$ cat config.mk
export PLATFORM = ihp-sg13g2
export DESIGN_NAME = serial_frame_receiver
export DESIGN_NICKNAME = d
export VERILOG_FILES = /design/src/rtl/serial_frame_pkg.sv /design/src/rtl/serial_shift_in.sv /design/src/rtl/serial_frame_receiver.sv
export SDC_FILE = /design/constraint.sdc
export NUM_CORES = 1
export LEC_CHECK = 0
export ABC_AREA = 1
export ABC_CLOCK_PERIOD_IN_PS = 1200
export BUFFER_PORTS_ARGS = -buffer_cell sg13g2_buf_1
export CAP_MARGIN = 20
export CORE_UTILIZATION = 45
export DETAILED_ROUTE_END_ITERATION = 10
export PLACE_DENSITY = 0.67
export SLEW_MARGIN = 25
export SYNTH_ARGS = -nofsm -noshare
export SYNTH_HDL_FRONTEND = slang
export SYNTH_SLANG_ARGS = --single-unit
$ cat constraint.sdc
create_clock -name CLK -period 1.2 [get_ports CLK]
set_clock_uncertainty 0.2 [all_clocks]
set_input_delay 0.24 -clock CLK [delete_from_list [all_inputs] [get_ports CLK]]
set_output_delay 0.24 -clock CLK [all_outputs]
set_load 0.005 [all_outputs]
$ cat src/rtl/serial_frame_pkg.sv
// ---------------------------------------------------------------------------
// serial_frame_pkg
// Shared definitions for the serial frame receiver:
//   state_e   - receiver FSM state encoding (3-bit)
//   LINE_IDLE - level of the serial line when no frame is in progress
// ---------------------------------------------------------------------------
package serial_frame_pkg;

  typedef enum logic [2:0] {
    ST_IDLE      = 3'd0,
    ST_DATA      = 3'd1,
    ST_PARITY    = 3'd2,
    ST_STOP      = 3'd3,
    ST_WAIT_IDLE = 3'd4
  } state_e;

  localparam logic LINE_IDLE = 1'b1;

endpackage

$ cat src/rtl/serial_shift_in.sv
// ---------------------------------------------------------------------------
// serial_shift_in
// DATA_W-bit LSB-first shift register with a running XOR of every bit that
// has been shifted in since the last clear.
// Ports:
//   clk      - clock, rising edge
//   rst_n    - asynchronous active-low reset
//   clr      - clear data and running parity (has priority over shift_en)
//   shift_en - shift bit_in in at the top; after DATA_W shifts the first bit
//              sits in data[0]
//   bit_in   - serial bit to shift in
//   data     - current register contents
//   par      - XOR of all bits shifted in since the last clear
// ---------------------------------------------------------------------------
module serial_shift_in #(
  parameter int DATA_W = 8
) (
  input  logic              clk,
  input  logic              rst_n,
  input  logic              clr,
  input  logic              shift_en,
  input  logic              bit_in,
  output logic [DATA_W-1:0] data,
  output logic              par
);

  logic [DATA_W-1:0] data_q, data_d;
  logic [DATA_W-1:0] feed;
  logic              par_q, par_d;

  // Each bit takes its upper neighbour; the new bit enters at the top so the
  // first bit received ends up in bit 0 once the word is complete.
  generate
    for (genvar gi = 0; gi < DATA_W; gi++) begin : g_feed
      if (gi == DATA_W - 1) begin : g_top
        assign feed[gi] = bit_in;
      end else begin : g_mid
        assign feed[gi] = data_q[gi+1];
      end
    end
  endgenerate

  always_comb begin
    data_d = data_q;
    par_d  = par_q;
    if (clr) begin
      data_d = '0;
      par_d  = 1'b0;
    end else if (shift_en) begin
      data_d = feed;
      par_d  = par_q ^ bit_in;
    end
  end

  always_ff @(posedge clk or negedge rst_n) begin
    if (!rst_n) begin
      data_q <= '0;
      par_q  <= 1'b0;
    end else begin
      data_q <= data_d;
      par_q  <= par_d;
    end
  end

  assign data = data_q;
  assign par  = par_q;

endmodule

$ cat src/rtl/serial_frame_receiver.sv
// ---------------------------------------------------------------------------
// serial_frame_receiver
// Samples one bit per clock on D and assembles frames of the form
//   start(0), DATA_W data bits LSB first, [even parity], stop(1).
// Ports:
//   CLK       - clock, all sampling on the rising edge
//   RST_n     - asynchronous active-low reset
//   D         - serial line, idle high
//   DOUT      - last correctly received word (changes only with VALID)
//   VALID     - one-cycle pulse, DOUT updated in this cycle
//   FRAME_ERR - one-cycle pulse, stop bit sampled low
//   PAR_ERR   - one-cycle pulse, parity mismatch (PARITY_EN=1 only)
//   BUSY      - high whenever the FSM is not idle
// ---------------------------------------------------------------------------
module serial_frame_receiver
  import serial_frame_pkg::*;
#(
  parameter int DATA_W    = 8,
  parameter bit PARITY_EN = 1'b0
) (
  input  logic              CLK,
  input  logic              RST_n,
  input  logic              D,
  output logic [DATA_W-1:0] DOUT,
  output logic              VALID,
  output logic              FRAME_ERR,
  output logic              PAR_ERR,
  output logic              BUSY
);

  localparam int              CNT_W    = $clog2(DATA_W + 1);
  localparam logic [CNT_W-1:0] CNT_LAST = CNT_W'(DATA_W - 1);
  localparam logic [CNT_W-1:0] CNT_ONE  = CNT_W'(1);

  state_e            state_q, state_d;
  logic [CNT_W-1:0]  cnt_q, cnt_d;
  logic              par_bad_q, par_bad_d;
  logic [DATA_W-1:0] dout_q, dout_d;
  logic              valid_q, valid_d;
  logic              frame_err_q, frame_err_d;
  logic              par_err_q, par_err_d;
  logic              busy_q, busy_d;

  logic              sh_clr;
  logic              sh_en;
  logic [DATA_W-1:0] sh_data;
  logic              sh_par;

  // The shifter is cleared by the start bit itself, so a frame starting right
  // after the previous stop bit begins from a clean register.
  assign sh_clr = (state_q == ST_IDLE) && (D != LINE_IDLE);
  assign sh_en  = (state_q == ST_DATA);

  serial_shift_in #(
    .DATA_W (DATA_W)
  ) u_shift (
    .clk      (CLK),
    .rst_n    (RST_n),
    .clr      (sh_clr),
    .shift_en (sh_en),
    .bit_in   (D),
    .data     (sh_data),
    .par      (sh_par)
  );

  always_comb begin
    state_d     = state_q;
    cnt_d       = cnt_q;
    par_bad_d   = par_bad_q;
    dout_d      = dout_q;
    valid_d     = 1'b0;
    frame_err_d = 1'b0;
    par_err_d   = 1'b0;

    unique case (state_q)
      ST_IDLE: begin
        if (D != LINE_IDLE) begin
          state_d   = ST_DATA;
          cnt_d     = '0;
          par_bad_d = 1'b0;
        end
      end

      ST_DATA: begin
        // Counter tops out at DATA_W, which fits in CNT_W bits.
        cnt_d = cnt_q + CNT_ONE;
        if (cnt_q == CNT_LAST) begin
          state_d = PARITY_EN ? ST_PARITY : ST_STOP;
        end
      end

      ST_PARITY: begin
        // Even parity: data XOR parity bit must be zero.
        par_bad_d = sh_par ^ D;
        state_d   = ST_STOP;
      end

      ST_STOP: begin
        if (D == LINE_IDLE) begin
          state_d = ST_IDLE;
          if (par_bad_q) begin
            par_err_d = 1'b1;
          end else begin
            valid_d = 1'b1;
            dout_d  = sh_data;
          end
        end else begin
          state_d     = ST_WAIT_IDLE;
          frame_err_d = 1'b1;
          par_err_d   = par_bad_q;
        end
      end

      ST_WAIT_IDLE: begin
        // A low line here is a break or a broken frame, never a start bit.
        if (D == LINE_IDLE) begin
          state_d = ST_IDLE;
        end
      end

      default: begin
        state_d = ST_IDLE;
      end
    endcase

    busy_d = (state_d != ST_IDLE);
  end

  always_ff @(posedge CLK or negedge RST_n) begin
    if (!RST_n) begin
      state_q     <= ST_IDLE;
      cnt_q       <= '0;
      par_bad_q   <= 1'b0;
      dout_q      <= '0;
      valid_q     <= 1'b0;
      frame_err_q <= 1'b0;
      par_err_q   <= 1'b0;
      busy_q      <= 1'b0;
    end else begin
      state_q     <= state_d;
      cnt_q       <= cnt_d;
      par_bad_q   <= par_bad_d;
      dout_q      <= dout_d;
      valid_q     <= valid_d;
      frame_err_q <= frame_err_d;
      par_err_q   <= par_err_d;
      busy_q      <= busy_d;
    end
  end

  assign DOUT      = dout_q;
  assign VALID     = valid_q;
  assign FRAME_ERR = frame_err_q;
  assign PAR_ERR   = par_err_q;
  assign BUSY      = busy_q;

endmodule
==> run metrics, run 1 <==
fin nets 159; fmax 915.5 MHz; Internal Power 2284 uW; sequential share of power 65.4%; Worst setup EP type register; Rows 17; GRT Util Overall 4.691%; Slew HR 90.73%; inserted tap cell count 0; H-tree depth 3; fill count 243; latest clock arrival within the worst-skew pair 230 ps; Core Box Area 4411 um^2; worst setup margin 107.7 ps; cell area after layout 2448 um^2; Metal2 WL 1569 um; Metal3 wire len 1387 um; total CTS buffers 9; first drt pass iteration count 4; largest net degree at the start of global routing 9; number of distinct library cells after synthesis 18; # IOs 15; port bufs 14; placer congestion estimate 0.4543; maximum vdd drop 5.619 mV; Comb power frac 22.3%; Initial Util 49.07%; highest routed layer Metal4; Max-Cap Viols 0; Clk network pwr share 12.3%; fraction of layout cells with a size suffix above 1 12.74%; clk slew on worst S/H paths 50 ps; chip height 104.4 um; Post-CTS Resized 0; Die ar. 10890 um^2; HPWL after DPL 2243 um; vias in the first global route 921; status complete, no violations; max-fanout violation count 0; RSZ-0062 raised after global routing no; clock sink count 29; Final Util 55.49%; Via density 5.529; routed wire length 3042 um; initial antenna violation count 0; PD cells 1236 nW/um^2; CTS max path bufs 2; post-synthesis cell count 121; P_sw 740.3 uW; syn_nets 124; dpl ws 32.67 ps; area of placed instances 2335 um^2; sw frac 24.48%; Synth Cell Area 2165 um^2; worst-margin pin slew 232.3 ps; drt drc 0; WS Path Type register to register; final period utilization 91.03%; DRT iter0 DRCs 67; clk root buf buf_2; HP Class primary input to register; crit-path max FO 8; DR vias 868; sequential area share after synthesis 65.63%; Final setup viols 0; CP delay by family, top simple AND/OR/NAND/NOR gates; Metal4 Routed Length 85 um; crit path DAT 990 ps; Leakage 0.1330 uW; Final Slew Violations 0; synthesized flop and latch total 29; CP peak stage delay 230 ps; worst path bufs/invs 1; Post-DRT Antenna Nets 0; synthesis-to-finish area growth 13.08%; CP Data Required Time 1100 ps; Tot Pwr 3024 uW; Mean Syn Cell Area 17.89 um^2; TritonCTS clock tree built; post-layout minimum cycle time 1092 ps; CP max-delay cell dfrbpq_1; Antenna Cells 0; Yosys warning count 1; Die X 104.4 um; Congestion Overflow GR 0; critical-path cell list nand3_1 -> nor2_2 -> buf_2 -> nor2_1 -> a21oi_1; drt wl/cell 19.38 um; Setup TNS 0 ps; CP startpoint kind register; first-pass GRT wire length 5364 um; Final Hold Vio Count 0
repair_timing:
item,4_1_cts,5_1_grt
setup endpoints to repair,0,5
endpoints found under the hold margin,0,0
hold buffers,0,0
setup buffers,0,2
sequential cells by signal (all words and copies together), names as in the netlist:
signal / flops
DOUT: 8
u_shift.data: 8
cnt_q: 4
state_q: 3
BUSY: 1
FRAME_ERR: 1
PAR_ERR: 1
VALID: 1
par_bad_q: 1
u_shift.par: 1
cells in the mapped netlist:
library cell | instances | area (um^2)
inv_4 | 1 | 10.89
nand3b_1 | 1 | 12.70
xor2_1 | 1 | 14.52
nand3_1 | 5 | 45.36
nand2_1 | 20 | 145.2
nand2b_1 | 2 | 18.14
buf_8 | 1 | 23.59
o21ai_1 | 12 | 108.9
a21oi_1 | 11 | 99.79
nand2_2 | 2 | 21.77
inv_1 | 18 | 97.98
a22oi_1 | 1 | 10.85
dfrbpq_1 | 29 | 1421
buf_2 | 1 | 9.072
nor2_1 | 12 | 87.09
nor2_2 | 2 | 21.77
inv_2 | 1 | 7.258
nor2b_1 | 1 | 9.072
power groups by stage:
stage                     sequential, uW  clock [uW]  combinational (uW)
final                               1980         373                 673
after global routing                2010         429                 800
after detailed placement            2000           0                 676
after global placement              1990           0                 665
after floorplan                     1980           0                 446
after CTS                           1980         382                 689
cells in the final DEF (no fill, tap or decap):
cell type   n
xor2_1      1
buf_4       1
nor2_1     12
inv_2       1
nand2b_1    2
buf_2      12
buf_1      21
nand2_2     2
nand3_1     5
buf_8       1
nor2_2      2
dfrbpq_1   29
a22oi_1     1
nand3b_1    1
inv_1      21
inv_4       1
a21oi_1    11
nor2b_1     1
nand2_1    20
o21ai_1    12
cell type report:
cell class / count / area, um^2 / area share [%]
clock buffers: 9 / 81.65 / 3.336
repair buffers: 26 / 217.7 / 8.895
clock inverters: 3 / 16.33 / 0.6672
inverters: 20 / 116.1 / 4.744
flip-flops and latches: 29 / 1421 / 58.04
multi-input cells: 70 / 595.1 / 24.31
routing by layer:
layer	vias up	GRT usage, %
Metal3	12	7.239
Metal5	-	0
Metal4	0	0
Metal1	472	-
Metal2	384	12.15
kinds of logic after synthesis:
group                     Yosys count  synth area share (%)
and+or+nand+nor                    45                 16.68
DFF                                29                 65.63
AOI/OAI and AO/OA                  24                 10.14
buffers and inverters              22                 6.874
xor gates and xnor gates            1                0.6706
worst paths after layout:
| check | from | endpoint | slack, ps | depth (start not counted) |
|---|---|---|---|---|
| max in group asynchronous | RST_n | DOUT[7] | 390 | 2 |
| worst min-delay path | D | u_shift.data[7] | 80 | 3 |
| worst max register to register | state_q[1] | DOUT[3] | 110 | 5 |
| worst max-delay path | state_q[1] | DOUT[3] | 110 | 5 |
| worst min register to register | u_shift.data[1] | u_shift.data[1] | 100 | 2 |
| min in group asynchronous | RST_n | u_shift.data[3] | 100 | 1 |
worst reg2reg max path, stage by stage (launching register included):
cell and delay, ps:
dfrbpq_1 230, nand3_1 150, nor2_2 130, buf_2 140, nor2_1 40, a21oi_1 70
stage by stage:
stage | hold WS [ps] | cells
floorplan | 63.98 | 121
detailed placement | 82.19 | 143
finish | 76.71 | 157
global route | 88.43 | 157
CTS | 66.67 | 155
global placement | 77.68 | 143
No activity file was read; power rests on OpenSTA's default activity.
==> run 2, diff against run 1 <==
--- a/config.mk
+++ b/config.mk
@@ -6,12 +6,11 @@
 export NUM_CORES = 1
 export LEC_CHECK = 0
 export ABC_AREA = 1
-export ABC_CLOCK_PERIOD_IN_PS = 1200
-export BUFFER_PORTS_ARGS = -buffer_cell sg13g2_buf_1
+export ABC_CLOCK_PERIOD_IN_PS = 1100
 export CAP_MARGIN = 20
 export CORE_UTILIZATION = 45
 export DETAILED_ROUTE_END_ITERATION = 10
-export PLACE_DENSITY = 0.67
+export DONT_BUFFER_PORTS = 1
 export SLEW_MARGIN = 25
 export SYNTH_ARGS = -nofsm -noshare
 export SYNTH_HDL_FRONTEND = slang
==> constraint.sdc (replaced) <==
create_clock -name CLK -period 1.1 [get_ports CLK]
set_clock_uncertainty 0.2 [all_clocks]
set_input_delay 0.22 -clock CLK [delete_from_list [all_inputs] [get_ports CLK]]
set_output_delay 0.22 -clock CLK [all_outputs]
set_load 0.005 [all_outputs]
==> run 2 against run 1 <==
The flow now finishes with violations (negative hold slack). Sequential power grew 11%. Routed wire length shrank 0.30%. Combinational power shrank 4.8%. Register-to-register slack lost 50 ps. Die area is the same. Highest routed layer unchanged. Largest cell class unchanged. Total power grew 7.1%. Global-route usage shrank 0.077 points. Setup slack lost 48 ps.
==> run metrics, run 2 (same netlist as run 1, synthesis figures left out) <==
Die ar. 10890 um^2 (unchanged); clk root buf buf_2 (unchanged); most frequent cells in the layout dfrbpq_1, inv_1, nand2_1, o21ai_1, nor2_1 (was dfrbpq_1, inv_1, buf_1, nand2_1); Worst R2R Path Depth 5 (unchanged); worst setup margin 59.23 ps (was 107.7 ps); Final setup viols 0 (unchanged); Max-Cap Viols 0 (unchanged); maximum vdd drop 12.78 mV (was 5.619 mV); CTS max path bufs 2 (unchanged); Setup Fix Bufs, Post-CTS 0 (unchanged); Rows 17 (unchanged); RSZ-0062 raised after global routing yes (was no); area of placed instances 2192 um^2 (was 2335 um^2); status complete, but fails checks (was complete, no violations); Slew HR 92.36% (was 90.73%); # IOs 15 (unchanged); Final Slew Violations 0 (unchanged); Die X 104.4 um (unchanged); Core Box Area 4411 um^2 (unchanged); routed wire length 3033 um (was 3042 um); fin nets 143 (was 159); drt wl/cell 21.51 um (was 19.38 um); TritonCTS clock tree built (unchanged); port bufs 0 (was 14); final period utilization 94.62% (was 91.03%); Antenna Cells 0 (unchanged); fmax 960.8 MHz (was 915.5 MHz); clk slew on worst S/H paths 60 ps (was 50 ps); max-fanout violation count 0 (unchanged); drt drc 0 (unchanged); WS Path Type register to register (unchanged); FF-to-FF setup slack 60 ps (was 110 ps); inserted tap cell count 0 (unchanged); first-pass GRT wire length 5148 um (was 5364 um); crit-path max FO 8 (unchanged); PD cells 1387 nW/um^2 (was 1236 nW/um^2); crit path DAT 940 ps (was 990 ps); largest net degree at the start of global routing 30 (was 9); GRT Util Overall 4.614% (was 4.691%); first drt pass iteration count 4 (unchanged); Final Hold Vio Count 29 (was 0); hold_buf cts 2 (was 0); Metal3 Use GR 7.473% (was 7.239%); total CTS buffers 9 (unchanged); clock sink count 29 (unchanged); Leakage 0.1400 uW (was 0.1330 uW); HPWL after DPL 2098 um (was 2243 um); CP startpoint kind register (unchanged); CP Data Required Time 1000 ps (was 1100 ps); Post-DRT Antenna Nets 0 (unchanged); fraction of layout cells with a size suffix above 1 14.18% (was 12.74%); failing checks negative hold slack; initial antenna violation count 0 (unchanged); Congestion Overflow GR 0 (unchanged); Initial Util 49.07% (unchanged); worst-margin pin slew 191.4 ps (was 232.3 ps); H-tree depth 3 (unchanged); HP Class primary input to asynchronous set/reset pin (was primary input to register); cell area after layout 2335 um^2 (was 2448 um^2); DR vias 817 (was 868); Worst setup EP type register (unchanged); chip height 104.4 um (unchanged); Metal4 GRT Util 0% (unchanged); most common library cell in the layout ignoring fill and taps dfrbpq_1 (unchanged); post-layout minimum cycle time 1041 ps (was 1092 ps); vias in the first global route 852 (was 921); busiest layer in global routing Metal2 (unchanged); global routing Metal2 resource utilization 11.47% (was 12.15%); fill count 248 (was 243); synthesis-to-finish area growth 7.879% (was 13.08%); latest clock arrival within the worst-skew pair 230 ps (about the same); placer congestion estimate 0.4562 (was 0.4543); dpl ws 40.90 ps (was 32.67 ps); Via density 5.794 (was 5.529); Hold WS -112.0 ps (was 76.71 ps); DRT iter0 DRCs 34 (was 67)
-- run 2: changes by cell type in the layout (fill, tap and decap cells not counted) --
cell	delta
buf_2	-1
dfrbpq_1	-2
dlygate4sd3_1	+2
buf_8	-1
dfrbpq_2	+2
buf_1	-16
-- run 2: worst paths after layout --
kind                            start  endpoint
max                        state_q[1]   DOUT[6]
min                             RST_n  cnt_q[3]
max reg2reg                state_q[1]   DOUT[6]
min reg2reg                 par_bad_q   PAR_ERR
max in group asynchronous       RST_n   DOUT[7]
min in group CLK                    D     VALID
-- run 2: where the power goes --
group          total [uW]  switching [uW]  internal [uW]
Combinational         641             379            262
Clock                 405             237            168
Sequential           2190             166           2030
-- run 2: metrics by stage --
step	util [%]	power, uW	TNS [ps]	instances
floorplan	-	2652	0	121
global placement	49.69	2817	0	127
detailed placement	49.69	2849	0	127
CTS	52.65	3267	0	141
global route	52.94	3461	-66.72	141
finish	52.94	3239	0	141
-- run 2: repair_timing --
action	CTS	global route
endpoints found under the setup margin	0	14
endpoints found under the hold margin	35	30
gates resized for setup	0	5
-- run 2: cell type report --
| type | instances | area, um^2 | area share (%) |
|---|---|---|---|
| Clock inverter | 3 | 16.33 | 0.6993 |
| Clock buffer | 9 | 81.65 | 3.497 |
| Timing Repair Buffer | 10 | 101.6 | 4.351 |
| Multi-Input combinational cell | 70 | 595.1 | 25.49 |
| Sequential cell | 29 | 1424 | 60.99 |
| Inverter | 20 | 116.1 | 4.973 |
-- run 2: per-layer routing --
layer / part of all wire, % / wire (um) / up-vias
Metal1: - / - / 446
Metal2: 51 / 1560 / 365
Metal3: 46 / 1409 / 6
Metal4: 2.1 / 63 / 0
Metal5: 0 / 0 / -
-- run 2: critical path, stage by stage, from the launching register on --
cell	delay (ps)
dfrbpq_1	220
nand3_1	130
nor2_2	130
buf_4	140
nor2_1	40
a21oi_1	60
